[src/rtl/moving_average_pkg.sv]
// moving_average_pkg: shared state enum, window-select width and helpers for the moving-average filter
package moving_average_pkg;
  localparam int POW_W = 3;
  typedef enum logic {FILL, RUN} state_e;
  function automatic logic [POW_W-1:0] clamp_pow(input logic [POW_W-1:0] p, input int max_p);
    return (int'(p) > max_p) ? POW_W'(max_p) : p;
  endfunction
  function automatic int acc_w(input int data_w, input int max_power);
    return data_w + max_power;
  endfunction
endpackage

[src/rtl/ma_sample_ring.sv]
// ma_sample_ring: D x DATA_W sample store, one write port, one asynchronous read port, no reset
module ma_sample_ring #(
  parameter int DATA_W = 10,
  parameter int MAX_POWER = 4
) (
  input  logic                 clk,
  input  logic                 we_i,
  input  logic [MAX_POWER-1:0] waddr_i,
  input  logic [DATA_W-1:0]    wdata_i,
  input  logic [MAX_POWER-1:0] raddr_i,
  output logic [DATA_W-1:0]    rdata_o
);
  logic [DATA_W-1:0] mem_q [2**MAX_POWER];
  always_ff @(posedge clk)
    if (we_i) mem_q[waddr_i] <= wdata_i;
  assign rdata_o = mem_q[raddr_i];
endmodule

[src/rtl/moving_average_configurable.sv]
// moving_average_configurable: power-of-two moving average with run-time window, warm-up
// qualification, flush on window change and optional half-up rounding
module moving_average_configurable
  import moving_average_pkg::*;
#(
  parameter int DATA_W = 10,
  parameter int MAX_POWER = 4,
  parameter int ROUND = 0
) (
  input  logic              clk,
  input  logic              rst_n,
  input  logic [DATA_W-1:0] data_i,
  input  logic              strobe_i,
  input  logic [POW_W-1:0]  pow_i,
  output logic [DATA_W-1:0] data_o,
  output logic              strobe_o,
  output logic              valid_o,
  output logic [POW_W-1:0]  pow_o
);
  localparam int AW = acc_w(DATA_W, MAX_POWER);
  logic [AW-1:0] acc_q, acc_d;
  logic [MAX_POWER:0] cnt_q, cnt_d, n;
  logic [MAX_POWER-1:0] wp_q, wp_d;
  logic [POW_W-1:0] pow_q, pow_d;
  state_e state_q, state_d;
  logic [DATA_W-1:0] data_q, data_d, rd_data;
  logic strobe_q, flush, full;
  logic [AW:0] sum, quo;
  assign n = (MAX_POWER+1)'(1) << pow_q;
  assign pow_d = clamp_pow(pow_i, MAX_POWER);
  assign flush = pow_d != pow_q;
  assign full = cnt_q >= n;
  // for N = D the read index equals wp, so the oldest sample is read before it is overwritten
  ma_sample_ring #(.DATA_W(DATA_W), .MAX_POWER(MAX_POWER)) u_ring (
    .clk(clk),
    .we_i(strobe_i),
    .waddr_i(wp_q),
    .wdata_i(data_i),
    .raddr_i(wp_q - n[MAX_POWER-1:0]),
    .rdata_o(rd_data)
  );
  always_comb begin
    acc_d = acc_q;
    cnt_d = cnt_q;
    state_d = state_q;
    wp_d = wp_q + MAX_POWER'(strobe_i);
    if (flush) begin
      acc_d = strobe_i ? AW'(data_i) : '0;
      cnt_d = {{MAX_POWER{1'b0}}, strobe_i};
      state_d = (strobe_i && pow_d == '0) ? RUN : FILL;
    end else if (strobe_i) begin
      acc_d = acc_q + AW'(data_i) - (full ? AW'(rd_data) : '0);
      cnt_d = full ? cnt_q : cnt_q + 1'b1;
      state_d = (cnt_d == n) ? RUN : state_q;
    end
    sum = {1'b0, acc_d} + ((ROUND != 0 && pow_d != '0) ? (AW+1)'(1) << (pow_d - 1'b1) : '0);
    quo = sum >> pow_d;
    data_d = strobe_i ? ((quo > (AW+1)'({DATA_W{1'b1}})) ? '1 : quo[DATA_W-1:0]) : data_q;
  end
  always_ff @(posedge clk or negedge rst_n)
    if (!rst_n) begin
      acc_q <= '0;
      cnt_q <= '0;
      wp_q <= '0;
      pow_q <= '0;
      state_q <= FILL;
      data_q <= '0;
      strobe_q <= 1'b0;
    end else begin
      acc_q <= acc_d;
      cnt_q <= cnt_d;
      wp_q <= wp_d;
      pow_q <= pow_d;
      state_q <= state_d;
      data_q <= data_d;
      strobe_q <= strobe_i;
    end
  assign data_o = data_q;
  assign strobe_o = strobe_q;
  assign valid_o = state_q == RUN;
  assign pow_o = pow_q;
endmodule

[config.mk]
export PLATFORM = ihp-sg13g2
export DESIGN_NAME = moving_average_configurable
export DESIGN_NICKNAME = d
export VERILOG_FILES = /design/src/rtl/moving_average_pkg.sv /design/src/rtl/ma_sample_ring.sv /design/src/rtl/moving_average_configurable.sv
export SDC_FILE = /design/constraint.sdc
export NUM_CORES = 1
export LEC_CHECK = 0
export ABC_CLOCK_PERIOD_IN_PS = 4400
export BUFFER_PORTS_ARGS = -buffer_cell sg13g2_buf_2
export CAP_MARGIN = 10
export CORE_MARGIN = 35
export CORE_UTILIZATION = 62
export DETAILED_ROUTE_END_ITERATION = 10
export MAX_ROUTING_LAYER = Metal4
export PLACE_DENSITY = 0.8
export SLEW_MARGIN = 20
export SYNTH_ARGS = -nofsm -noshare
export SYNTH_HDL_FRONTEND = slang
export SYNTH_SLANG_ARGS = --single-unit
[constraint.sdc]
create_clock -name clk -period 4.4 [get_ports clk]
set_clock_uncertainty 0.05 [all_clocks]
set_input_delay 0.22 -clock clk [delete_from_list [all_inputs] [get_ports clk]]
set_output_delay 0.22 -clock clk [all_outputs]
set_load 0.01 [all_outputs]
# Word-level counts from Yosys, hierarchy flattened
# Memory sizes are Yosys's and may differ from the RTL's.
# Cells that the tools add are included.
# op_classes
add_sub_neg	5
n_shift	2
magnitude_cmp	3
reduce_logical	5
muxes	15
eq_ne	2
# op_table
op	count
$mux 10	3
$mux 14	2
$gt 15x10->1 const B	1
$mux 5	3
$shr 14x3->15	1
$add 14x10->14	1
$sub 14x10->14	1
$mux 1	6
$add 5x1->5 const B	1
$eq 5x5->1	1
$ge 5x5->1	1
$shl 1x3->5 const A	1
$add 4x1->4	1
$reduce_bool 2->1	2
$sub 4x4->4	1
$gt 3x3->1 const B	1
$logic_not 3->1	1
$mux 3	1
$ne 3x3->1	1
$reduce_and 2->1	1
$logic_and 1x1->1	1
# word_totals
output_inout_bits	15
inputBits	16
ramBits	160
word_cells	40
register_bits	38
n_memories	1
# mem_list
name	words	word_bits	read_ports	rd_clocked_by_memory_dff	wr	line	rtl
u_ring.mem_q	16	10	1	0	1	ma_sample_ring.sv:13	logic [DATA_W-1:0] mem_q [2**MAX_POWER];

# Depth between registers and ports, before layout
# Gate-level depths: netlist of the first run.
# An unclocked memory read counts as a cell.
# logic_depth
word_depth	10
ltp_mapped	27

# By module
# From an unflattened synthesis of the first run, not the netlist that was laid out.
# unflattened
cells_unflattened	1079
hier_area_um2	21110.7
# by_module_without_submodules
module	seq_area_each_um2	instances	area_per_inst_um2	cells_each
ma_sample_ring	7838.2	1	13536.5	471
moving_average_configurable	1861.6	1	7574.3	608

# Worst setup path after synthesis of the first run
# Ideal clock, no wire load.
# synth_path
kind	register to register
startpoint	register pow_q[0] (netlist: pow_o[0])
endpoint	register data_q[3] (netlist: data_o[3])
arrival_time_ns	3.199
n_path_buf	10
synth_period_minus_slack_ns	3.368
slack_ns	1.032
t_required_ns	4.231
stages_incl_launch_ff	28
cell_sequence	dfrbpq_1 buf_8 nand2b_1 buf_8 a21o_1 buf_4 and3_2 buf_4 buf_4 nand2_1 a22oi_1 buf_1 a21o_1 nand4_1 a221oi_1 buf_2 a21o_1 a221oi_1 or4_1 buf_8 a21oi_2 mux2_1 mux2_1 buf_4 a221oi_1 buf_4 nand3_1 a21o_1
# synth_between
elab_chain_len	10
elab_cells_between_ends	12
classes_between	2 x add/sub; 2 x order compare; 1 x eq/ne; 2 x shift; 4 x mux; 1 x memory
# synth_lines
item	line	rtl
start: declaration	moving_average_configurable.sv:24	logic [POW_W-1:0] pow_q, pow_d;
start signal: assignment	moving_average_configurable.sv:73	pow_q <= pow_d;
$shl 1x3->5	moving_average_configurable.sv:29	assign n = (MAX_POWER+1)'(1) << pow_q;
$sub 4x4->4	moving_average_configurable.sv:39	.raddr_i(wp_q - n[MAX_POWER-1:0]),
$mem_v2 16x10	n/a	
$mux 10	moving_average_configurable.sv:52	acc_d = acc_q + AW'(data_i) - (full ? AW'(rd_data) : '0);
$sub 14x10->14	moving_average_configurable.sv:52	
$mux 14	moving_average_configurable.sv:51	end else if (strobe_i) begin
$mux 14 *	moving_average_configurable.sv:47	if (flush) begin
named net acc_d[10]	moving_average_configurable.sv:21	logic [AW-1:0] acc_q, acc_d;
$shr 14x3->15 *	moving_average_configurable.sv:57	quo = sum >> pow_d;
$gt 15x10->1	moving_average_configurable.sv:58	data_d = strobe_i ? ((quo > (AW+1)'({DATA_W{1'b1}})) ? '1 : quo[DATA_W-1:0]) : data_q;
$mux 10 *	moving_average_configurable.sv:58	
end signal: assignment	moving_average_configurable.sv:75	data_q <= data_d;
end: declaration	moving_average_configurable.sv:26	logic [DATA_W-1:0] data_q, data_d, rd_data;
# The timed path passes the listed nets; every way through them passes the cells marked *.
# A chain may end at the register's enable or synchronous reset.

# Worst setup path in the final report of the first run
# layout_path
startpoint	register wp_q[1]
endpoint	register data_q[2] (netlist: data_o[2])
# layout_between
elab_chain_len	9
# layout_lines
item	line	rtl
start: declaration	moving_average_configurable.sv:23	logic [MAX_POWER-1:0] wp_q, wp_d;
start signal: assignment	moving_average_configurable.sv:72	wp_q <= wp_d;
$sub 4x4->4 *	moving_average_configurable.sv:39	
$mem_v2 16x10 *	n/a	
$mux 10 *	moving_average_configurable.sv:52	
$sub 14x10->14 *	moving_average_configurable.sv:52	
$mux 14 *	moving_average_configurable.sv:51	
$mux 14 *	moving_average_configurable.sv:47	
$shr 14x3->15 *	moving_average_configurable.sv:57	
$gt 15x10->1	moving_average_configurable.sv:58	
$mux 10 *	moving_average_configurable.sv:58	
# Every way passes the cells marked *; elsewhere a longest branch is shown, timed or not.

==> results.sh, run 1 <==
export IMPL_endpoint="data_o[2]$_DFFE_PN0P_"
export IMPL_violations="max-fanout violations"
export IMPL_pin_count=31
export IMPL_htreeDepth=5
export IMPL_wire_per_inst_um=30.18
export IMPL_synth_top_cells_by_count="dfrbpq_1 (198), mux2_1 (155), nand2_1 (109), buf_1 (97), o21ai_1 (95)"
export IMPL_clock_latency_ps=380
export IMPL_drc=0
export IMPL_wl_um=47200
export IMPL_synth_compound_area_share_pct=11.25
export IMPL_synth_area_leaders="dfrbpq_1 (43%), mux2_1 (12%), mux4_1 (6.5%), o21ai_1 (3.8%), nand2_1 (3.5%)"
export IMPL_cts_hold_fix_buffers=2
export IMPL_vias=10580
export IMPL_overflow=0
export IMPL_grt_max_degree=17
export IMPL_powerDensity_nw_per_um2=357.1
export IMPL_syn_inst=1319
export IMPL_fin_crit_sh_pct=94.75
export IMPL_finalPower_uw=9097
export IMPL_clk_path_buf_depth=3
export IMPL_rows=49
export IMPL_cts_reportedPaths_clkPinSlew_ps=30
export IMPL_worst_slew_pin_slew_ps=1183
export IMPL_r2r_cells=21
export IMPL_timing_final_hold_violations=0
export IMPL_yosysSeqAreaShare_pct=42.61
export IMPL_yosysWarnings=1
export IMPL_yosysMostFrequentCell="dfrbpq_1"
export IMPL_cp_max_fo=8
export IMPL_dp_final_hpwl_um=35670
export IMPL_ys_ff_latch=198
export IMPL_synthSimpleGateAreaFrac_pct=17.38
export IMPL_arrival_ps=4380
export IMPL_clock_sinks=198
export IMPL_n_antenna_cell=0
export IMPL_nets=1576
export IMPL_die_y_um=261.6
export IMPL_slew_viol_final=0
export IMPL_cp_slowest_cell="buf_1"
export IMPL_critPathKind="register to register"
export IMPL_peakVddDrop_mv=6.892
export IMPL_core_area_um2=35470
export IMPL_holdCritPathClass="input pin to register"
export IMPL_synthToLayoutAreaGrowth_pct=11.87
export IMPL_grt_antenna_before_repair=0
export IMPL_cp_cell_sequence="inv_1, buf_1, a21o_1, and3_2, buf_1, buf_1, a21oi_1, a22oi_1, a21o_1, xnor2_1, and2_1, a21o_1, a221oi_1, or4_1, a21oi_2, mux2_1, mux2_1, a221oi_1, buf_1, nand3_1, a21o_1"
export IMPL_wl_metal2_um=22880
export IMPL_synthesis_area_um2=22770
export IMPL_io_buffer_count=30
export IMPL_maxSlewHeadroom_pct=52.82
export IMPL_via_per_inst=6.763
export IMPL_r2r_start="wp_q[1]$_DFF_PN0_"
export IMPL_grt_first_pass_wirelength_um=73400
export IMPL_required_ps=4610
export IMPL_final_core_util_pct=71.80
export IMPL_yosys_area_top_type_share_pct=42.61
export IMPL_synth_mux_area_share_pct=18.97
export IMPL_drv_fanout=1
export IMPL_endpoint_kind="register"
export IMPL_fmax_mhz=239.9
export IMPL_nFillCells=1553
export IMPL_drtAntennaViolNets=0
export IMPL_start_util_pct=64.18
export IMPL_cts_repair_resized=0
export IMPL_start_kind="register"
export IMPL_grt_pass1_vias=10640
export IMPL_drive_gt1_share_pct=6.074
export IMPL_status="finished with violations"
export IMPL_dr_wl_metal4_um=3059
export IMPL_min_period_ps=4169
export IMPL_dieArea_um2=68450
export IMPL_cts_root_buffer_cell="buf_8"
export IMPL_cts_made_buffers=49
export IMPL_cp_startpoint="wp_q[1]$_DFF_PN0_"
export IMPL_stdcell_count=1564
export IMPL_setup_viol_count_final=0
export IMPL_rsz0062_at_grt="no"
export IMPL_regToRegEndpoint="data_o[2]$_DFFE_PN0P_"
export IMPL_synthFlopType="dfrbpq_1"
export IMPL_reg2reg_slack_ps=230
export IMPL_synth_top_area_cell="dfrbpq_1"
export IMPL_synth_cell_types=39
export IMPL_synth_area_per_cell_um2=17.26
export IMPL_synth_comb_area_leader="multiplexers"
export IMPL_cts_tree="built"
export IMPL_drtIter0Drc=839
export IMPL_dr_wl_metal3_um=21260
export IMPL_synth_xor_area_share_pct=2.359
export IMPL_gp_congestion=0.6662
export IMPL_cap_violations=0
export IMPL_fin_setup_tns_ps=0
export IMPL_p_leak_uw=0.7891
export IMPL_die_w_um=261.6
export IMPL_max_stage_delay_ps=280
export IMPL_place_inst=1506
export IMPL_num_tap_cells=0
export IMPL_dr_pass1_iters=5
export IMPL_post_cts_setup_buffers=0
export IMPL_grt_util_all_layers_pct=12.36
worst min path at each step:
stage	from	end	slack (ps)	cells after the start
2_1_floorplan	pow_i[2]	pow_o[2]$_DFF_PN0_	200	0
5_1_grt	data_i[3]	u_ring.mem_q[2][3]$_DFFE_PP_	10	2
6_report	data_i[3]	u_ring.mem_q[2][3]$_DFFE_PP_	40	2
3_3_place_gp	data_o[0]$_DFFE_PN0P_	data_o[0]$_DFFE_PN0P_	230	2
3_5_place_dp	data_o[0]$_DFFE_PN0P_	data_o[0]$_DFFE_PN0P_	230	2
4_1_cts	data_i[9]	u_ring.mem_q[1][9]$_DFFE_PP_	5	2
cell type report:
class	count	area (um2)	area share, %
clock buffers	49	1504	5.905
inverters	74	404.6	1.589
tie cells	160	1161	4.559
flip-flops and latches	198	9700	38.08
multi-input cells	912	11370	44.66
clock inverters	6	32.66	0.1282
repair buffers	165	1294	5.079
sequential cells by signal, indices dropped and copies added (netlist names):
register / flops
u_ring.mem_q: 160
acc_q: 14
data_o: 10
cnt_q: 5
wp_q: 4
pow_o: 3
strobe_o: 1
valid_o: 1
per-stage QoR:
step           worst slack (ps)  cell area [um2]  hold slack [ps]
2_1_floorplan              1032            23920            202.2
3_3_place_gp              481.1            23880            230.9
3_5_place_dp              376.4            23880            230.0
4_1_cts                   342.9            25450            5.331
5_1_grt                  0.5702            25470            9.772
6_report                  231.0            25470            38.23
logic make-up after synthesis:
group	count (synthesis)
compound gates	245
buf+inv	208
simple gates	435
mux	195
xor+xnor	37
flops	198
other cells	1
worst max-delay path, delay by kind of cell, from the launching register on:
kind,cells,cell delay (ps)
simple gates,4,790
xor+xnor,1,280
mux,2,380
buf+inv,5,1000
compound gates,9,1320
flops,1,230
placed cells by master, fill, tap and decap left out, types with 3 or more instances in the layout:
cell	synthesis	final
a21o_1	28	28
and4_1	19	19
and3_1	16	16
nand2b_1	20	20
nand3b_1	4	4
a22oi_1	20	20
nand4_1	14	14
mux4_1	39	39
xnor2_1	22	22
a221oi_1	34	34
buf_1	97	127
dfrbpq_1	198	198
nand2_1	109	109
nor3_1	44	44
buf_8	10	33
nor2_1	65	65
dlygate4sd3_1	0	3
mux2_1	155	155
or4_1	6	6
or2_1	17	17
a21oi_2	3	3
buf_2	15	34
inv_1	73	79
or3_1	9	9
nor4_1	19	19
o21ai_1	95	95
nor2b_1	12	12
nand3_1	50	50
xor2_1	15	15
a21oi_1	65	65
buf_16	1	16
and2_1	25	25
tiehi	1	160
where the power goes:
part           internal (uW)  switching [uW]
Combinational           1700            1890
Clock                   1080             566
Sequential              3520             327
metal layers:
| metal | vias up | global-route usage [%] | part of all wire, % |
|---|---|---|---|
| Metal3 | 451 | 14.49 | 45 |
| Metal4 | 0 | 0.4806 | 6.5 |
| Metal2 | 4924 | 21.57 | 48 |
| Metal1 | 5202 | - | - |
| Metal5 | - | - | 0 |
No activity file was read; power rests on OpenSTA's default activity.
==> inputs of run 2 (changes only) <==
--- a/config.mk
+++ b/config.mk
@@ -6,13 +6,14 @@
 export NUM_CORES = 1
 export LEC_CHECK = 0
 export ABC_CLOCK_PERIOD_IN_PS = 4400
-export BUFFER_PORTS_ARGS = -buffer_cell sg13g2_buf_2
 export CAP_MARGIN = 10
 export CORE_MARGIN = 35
 export CORE_UTILIZATION = 62
 export DETAILED_ROUTE_END_ITERATION = 10
+export DONT_BUFFER_PORTS = 1
+export GPL_TIMING_DRIVEN = 0
 export MAX_ROUTING_LAYER = Metal4
-export PLACE_DENSITY = 0.8
+export PLACE_DENSITY = 0.79
 export SLEW_MARGIN = 20
 export SYNTH_ARGS = -nofsm -noshare
 export SYNTH_HDL_FRONTEND = slang
==> run 2 against run 1 <==
Effect of this change: the flow still finishes with violations (max-fanout violations); largest power group is now combinational cells; combinational power grew 15%; non-clock buffer count is 93 higher; register-to-register slack worse by 40 ps; sequential power about the same; design area rose by 4.6%; clock power is essentially flat; wire length is 10% higher; total power rose by 5.6%.
==> results.sh, run 2 (synthesized netlist as in run 1, its figures left out) <==
export IMPL_num_tap_cells=0
export IMPL_grt_util_all_layers_pct=13.46
export IMPL_nFillCells=1509
export IMPL_drtAntennaViolNets=0
export IMPL_fmax_mhz=237.4
export IMPL_worst_path_most_repeated_cell="buf_8"
export IMPL_vias=11150
export IMPL_grt_antenna_before_repair=0
export IMPL_p_leak_uw=0.7355
export IMPL_arrival_ps=4430
export IMPL_die_y_um=261.6
export IMPL_wl_um=52080
export IMPL_worst_slew_pin_slew_ps=1131
export IMPL_cp_slowest_cell="mux4_1"
export IMPL_status="finished with violations"
export IMPL_grt_max_degree=39
export IMPL_required_ps=4610
export IMPL_mostFrequentLayoutCells="dfrbpq_1 (195), buf_1 (189), tiehi (160)"
export IMPL_place_inst=1573
export IMPL_violations="max-fanout violations"
export IMPL_start_kind="register"
export IMPL_powerDensity_nw_per_um2=360.7
export IMPL_wire_per_inst_um=31.43
export IMPL_dp_final_hpwl_um=39860
export IMPL_clk_path_buf_depth=3
export IMPL_pin_count=31
export IMPL_clock_sinks=198
export IMPL_maxSlewHeadroom_pct=54.89
export IMPL_die_w_um=261.6
export IMPL_dr_wl_metal3_um=22920
export IMPL_cts_tree="built"
export IMPL_drc=0
export IMPL_drv_fanout=1
export IMPL_placed_cell_area_um2=24610
export IMPL_dieArea_um2=68450
export IMPL_peakVddDrop_mv=4.627
export IMPL_core_area_um2=35470
export IMPL_dr_pass1_iters=5
export IMPL_critPathKind="register to register"
export IMPL_cp_max_fo=8
export IMPL_htreeDepth=5
export IMPL_cts_reportedPaths_clkPinSlew_ps=30
export IMPL_timing_final_hold_violations=0
export IMPL_grt_first_pass_wirelength_um=78410
export IMPL_cap_violations=0
export IMPL_max_stage_delay_ps=280
export IMPL_grt_pass1_vias=10750
export IMPL_gp_congestion=0.6172
export IMPL_nets=1669
export IMPL_n_antenna_cell=0
export IMPL_cp_top_family="buffers and inverters"
export IMPL_overflow=0
export IMPL_cp_num_buf_inv=11
export IMPL_clock_latency_ps=380
export IMPL_endpoint_kind="register"
export IMPL_setup_viol_count_final=0
export IMPL_drive_gt1_share_pct=8.087
export IMPL_min_period_ps=4213
export IMPL_dr_wl_metal4_um=3551
export IMPL_synthToLayoutAreaGrowth_pct=17.01
export IMPL_reg2reg_slack_ps=190
export IMPL_slew_viol_final=0
export IMPL_fin_crit_sh_pct=95.74
export IMPL_holdCritPathClass="input pin to register"
export IMPL_regMostFlops="u_ring.mem_q"
export IMPL_final_common_cell="dfrbpq_1"
export IMPL_via_per_inst=6.731
export IMPL_start_util_pct=64.18
export IMPL_final_core_util_pct=75.10
export IMPL_fin_area_um2=26640
export IMPL_cts_root_buffer_cell="buf_8"
export IMPL_io_buffer_count=0
export IMPL_finalPower_uw=9610
export IMPL_drtIter0Drc=953
export IMPL_wl_metal2_um=25610
export IMPL_stdcell_count=1657
export IMPL_largest_reg_flops=160
export IMPL_rows=49
export IMPL_cts_made_buffers=49
==> run 2: changes by cell type in the layout (fill, tap and decap cells not counted), sizes merged <==
cell,before,now
buf,211,304
==> run 2: routing by layer <==
metal | GRT usage [%] | part of all wire (%) | vias up
Metal1 | - | - | 5401
Metal2 | 23.66 | 49 | 5226
Metal3 | 15.58 | 44 | 527
Metal4 | 0.6100 | 6.8 | 0
Metal5 | - | 0 | -
==> run 2: layout make-up <==
type                            instances  area [um2]  area share (%)
Sequential cell                       198        9705           36.43
Multi-Input combinational cell        912       11400           42.78
Inverter                               74       406.4           1.526
Clock buffer                           49        1504           5.646
Tie cell                              160        1161           4.359
Clock inverter                          6       32.66          0.1226
Buffer                                134        1294           4.856
Timing Repair Buffer                  124        1139           4.277
==> run 2: what timing repair did <==
action / CTS / global route
setup buffers: 7 / 13
endpoints found under the setup margin: 17 / 10
gates resized for setup: 29 / 29
hold buffers: 3 / 0
gates cloned: 0 / 0
pin swaps: 5 / 14
hold endpoints to repair: 40 / 0
==> run 2: path summary, 6_finish.rpt <==
| path | startpoint | endpoint | cells past startpoint |
|---|---|---|---|
| min in group asynchronous | rst_n | acc_q[6]$_DFF_PN0_ | 2 |
| setup / recovery | pow_o[0]$_DFF_PN0_ | data_o[1]$_DFFE_PN0P_ | 27 |
| max in group asynchronous | rst_n | acc_q[7]$_DFF_PN0_ | 4 |
| hold / removal | data_i[1] | u_ring.mem_q[3][1]$_DFFE_PP_ | 2 |
| setup reg to reg | pow_o[0]$_DFF_PN0_ | data_o[1]$_DFFE_PN0P_ | 27 |
| hold reg to reg | u_ring.mem_q[9][4]$_DFFE_PP_ | u_ring.mem_q[9][4]$_DFFE_PP_ | 2 |
==> run 2: stage by stage <==
stage	worst slack [ps]	hold slack (ps)	TNS (ps)
6_report	187.3	34.22	0
5_1_grt	-69.70	7.761	-455.1
4_1_cts	16.94	11.38	0
3_5_place_dp	-883.8	203.0	-9291
3_3_place_gp	388.1	203.0	0
2_1_floorplan	1032	202.2	0
==> run 2: worst register-to-register path: stages (launching register included) <==
cell	delay, ps
dfrbpq_2	210
buf_8	90
buf_2	120
nor3_2	140
xnor2_1	200
buf_8	130
buf_2	110
buf_8	90
buf_4	160
mux4_1	280
a22oi_1	200
and3_2	240
xnor2_1	200
nand2_1	170
nand4_1	90
buf_2	100
a221oi_1	60
or4_1	250
buf_8	90
a21oi_2	100
mux2_1	190
mux2_1	130
buf_4	90
a221oi_1	180
buf_4	150
buf_8	80
nand3_1	80
a21o_1	120
==> run 2: power breakdown <==
group / internal (uW) / switching (uW) / total, uW
clock: 1080 / 573 / 1660
sequential: 3520 / 302 / 3820
combinational: 2060 / 2070 / 4130
==> inputs of run 3 (changes only) <==
--- a/config.mk
+++ b/config.mk
@@ -6,14 +6,15 @@
 export NUM_CORES = 1
 export LEC_CHECK = 0
 export ABC_CLOCK_PERIOD_IN_PS = 4400
+export BUFFER_PORTS_ARGS = -buffer_cell sg13g2_buf_2
 export CAP_MARGIN = 10
 export CORE_MARGIN = 35
 export CORE_UTILIZATION = 62
 export DETAILED_ROUTE_END_ITERATION = 10
-export DONT_BUFFER_PORTS = 1
 export GPL_TIMING_DRIVEN = 0
+export HOLD_SLACK_MARGIN = 0.08
 export MAX_ROUTING_LAYER = Metal4
-export PLACE_DENSITY = 0.79
+export PLACE_DENSITY = 0.8
 export SLEW_MARGIN = 20
 export SYNTH_ARGS = -nofsm -noshare
 export SYNTH_HDL_FRONTEND = slang
==> run 3 against run 2 <==
Effect of this change: the run still ends with max-fanout violations unresolved; design area up 1.2%; die area unchanged; core utilization up 0.86 points; clock power about the same; first-iteration DRC count down 0.42%; critical endpoint is now data_o[3]$_DFFE_PN0P_.
==> results.sh, run 3 (synthesized netlist as in run 1, its figures left out) <==
export IMPL_required_ps=4600
export IMPL_setup_viol_count_final=0
export IMPL_pin_count=31
export IMPL_largest_reg_flops=160
export IMPL_wire_per_inst_um=31.14
export IMPL_cts_reportedPaths_clkPinSlew_ps=30
export IMPL_clk_path_buf_depth=3
export IMPL_grt_max_degree=17
export IMPL_cp_max_fo=8
export IMPL_critPathKind="register to register"
export IMPL_nets=1703
export IMPL_peakVddDrop_mv=4.644
export IMPL_vias=11380
export IMPL_grt_pass1_vias=10920
export IMPL_gp_congestion=0.6158
export IMPL_fin_crit_sh_pct=96.38
export IMPL_io_buffer_count=22
export IMPL_place_inst=1601
export IMPL_stdcell_count=1691
export IMPL_nFillCells=1492
export IMPL_fmax_mhz=235.8
export IMPL_cts_tree="built"
export IMPL_cap_violations=0
export IMPL_worst_slew_pin_slew_ps=1032
export IMPL_grt_antenna_before_repair=0
export IMPL_holdCritPathClass="input pin to register"
export IMPL_overflow=0
export IMPL_drtIter0Drc=949
export IMPL_regMostFlops="u_ring.mem_q"
export IMPL_status="finished with violations"
export IMPL_core_area_um2=35470
export IMPL_cts_root_buffer_cell="buf_8"
export IMPL_grt_first_pass_wirelength_um=79090
export IMPL_die_w_um=261.6
export IMPL_maxSlewHeadroom_pct=58.83
export IMPL_drive_gt1_share_pct=9.225
export IMPL_wl_um=52650
export IMPL_endpoint_kind="register"
export IMPL_drv_fanout=1
export IMPL_dp_final_hpwl_um=40820
export IMPL_n_antenna_cell=0
export IMPL_via_per_inst=6.732
export IMPL_final_core_util_pct=75.97
export IMPL_arrival_ps=4450
export IMPL_powerDensity_nw_per_um2=357.6
export IMPL_grt_util_all_layers_pct=13.61
export IMPL_drc=0
export IMPL_start_kind="register"
export IMPL_dieArea_um2=68450
export IMPL_num_tap_cells=0
export IMPL_violations="max-fanout violations"
export IMPL_rows=49
export IMPL_drtAntennaViolNets=0
export IMPL_cts_made_buffers=49
export IMPL_dr_wl_metal3_um=22700
export IMPL_mostFrequentLayoutCells="buf_1 (199), dfrbpq_1 (197), tiehi (160)"
export IMPL_dr_pass1_iters=5
export IMPL_slew_viol_final=0
export IMPL_clock_sinks=198
export IMPL_pre_cts_ws_ps=-915.7
export IMPL_final_common_cell="buf_1"
export IMPL_die_y_um=261.6
export IMPL_start_util_pct=64.18
export IMPL_p_leak_uw=0.7196
export IMPL_dr_wl_metal4_um=4666
export IMPL_wl_metal2_um=25290
export IMPL_timing_final_hold_violations=0
export IMPL_finalWorstSetupSlack_ps=159.1
export IMPL_synthToLayoutAreaGrowth_pct=18.36
export IMPL_clock_latency_ps=390
export IMPL_min_period_ps=4241
export IMPL_htreeDepth=5
-- run 3: path summary, 6_finish.rpt --
kind	startpoint	end	slack, ps	depth (start not counted)
min in group asynchronous	rst_n	acc_q[12]$_DFF_PN0_	290	2
worst min register to register	data_o[6]$_DFFE_PN0P_	data_o[6]$_DFFE_PN0P_	240	2
worst max-delay path	pow_o[0]$_DFF_PN0_	data_o[3]$_DFFE_PN0P_	160	26
max in group asynchronous	rst_n	data_o[0]$_DFFE_PN0P_	3410	4
worst min-delay path	data_i[5]	u_ring.mem_q[3][5]$_DFFE_PP_	160	4
worst max register to register	pow_o[0]$_DFF_PN0_	data_o[3]$_DFFE_PN0P_	160	26
-- run 3: layout make-up --
type / count / area, um2 / share of cell area (%)
clock buffers: 49 / 1504 / 5.582
multi-input cells: 912 / 11400 / 42.32
flip-flops and latches: 198 / 9702 / 36.00
clock inverters: 6 / 32.66 / 0.1212
tie cells: 160 / 1161 / 4.309
inverters: 74 / 410.1 / 1.522
plain buffers: 133 / 1279 / 4.747
repair buffers: 159 / 1455 / 5.400
-- run 3: through the flow --
stage               TNS (ps)  total power (uW)  cell area (um2)  hold WS, ps
finish                     0              9638            26950        163.8
floorplan                  0              6691            23920        202.2
global route          -50.19             10060            26950        108.2
detailed placement     -9865              7664            24850        230.2
CTS                        0              9395            26570        84.34
global placement           0              7410            24120        230.4
-- run 3: routing by layer --
metal | GRT usage (%) | vias up | share of wire (%)
Metal1 | - | 5468 | -
Metal2 | 23.86 | 5311 | 48
Metal3 | 15.47 | 605 | 43
Metal4 | 1.047 | 0 | 8.9
Metal5 | - | - | 0
-- run 3: worst max-delay path, stage by stage, from the launching register on --
cell	delay, ps
dfrbpq_1	190
buf_8	90
buf_2	130
nor3_2	170
xnor2_1	220
buf_8	140
buf_8	80
buf_2	200
mux4_1	310
a22oi_1	210
and3_2	230
xnor2_1	210
nand2_1	160
nand4_1	90
buf_4	110
a221oi_1	60
or4_1	230
buf_8	90
a21oi_2	100
mux2_1	200
mux2_1	130
buf_4	90
a221oi_1	170
buf_4	140
buf_4	110
nand3_1	90
a21o_1	120
-- run 3: repair_timing --
action / in CTS / in global routing
setup buffers: 6 / 26
endpoints found under the setup margin: 17 / 10
hold buffers: 3 / 1
endpoints found under the hold margin: 4 / 2
resized for setup: 27 / 32
pin swaps: 6 / 21
-- run 3: where the power goes --
part,internal [uW],switching (uW),total [uW]
Sequential,3520,290,3810
Clock,1080,566,1650
Combinational,2100,2080,4180
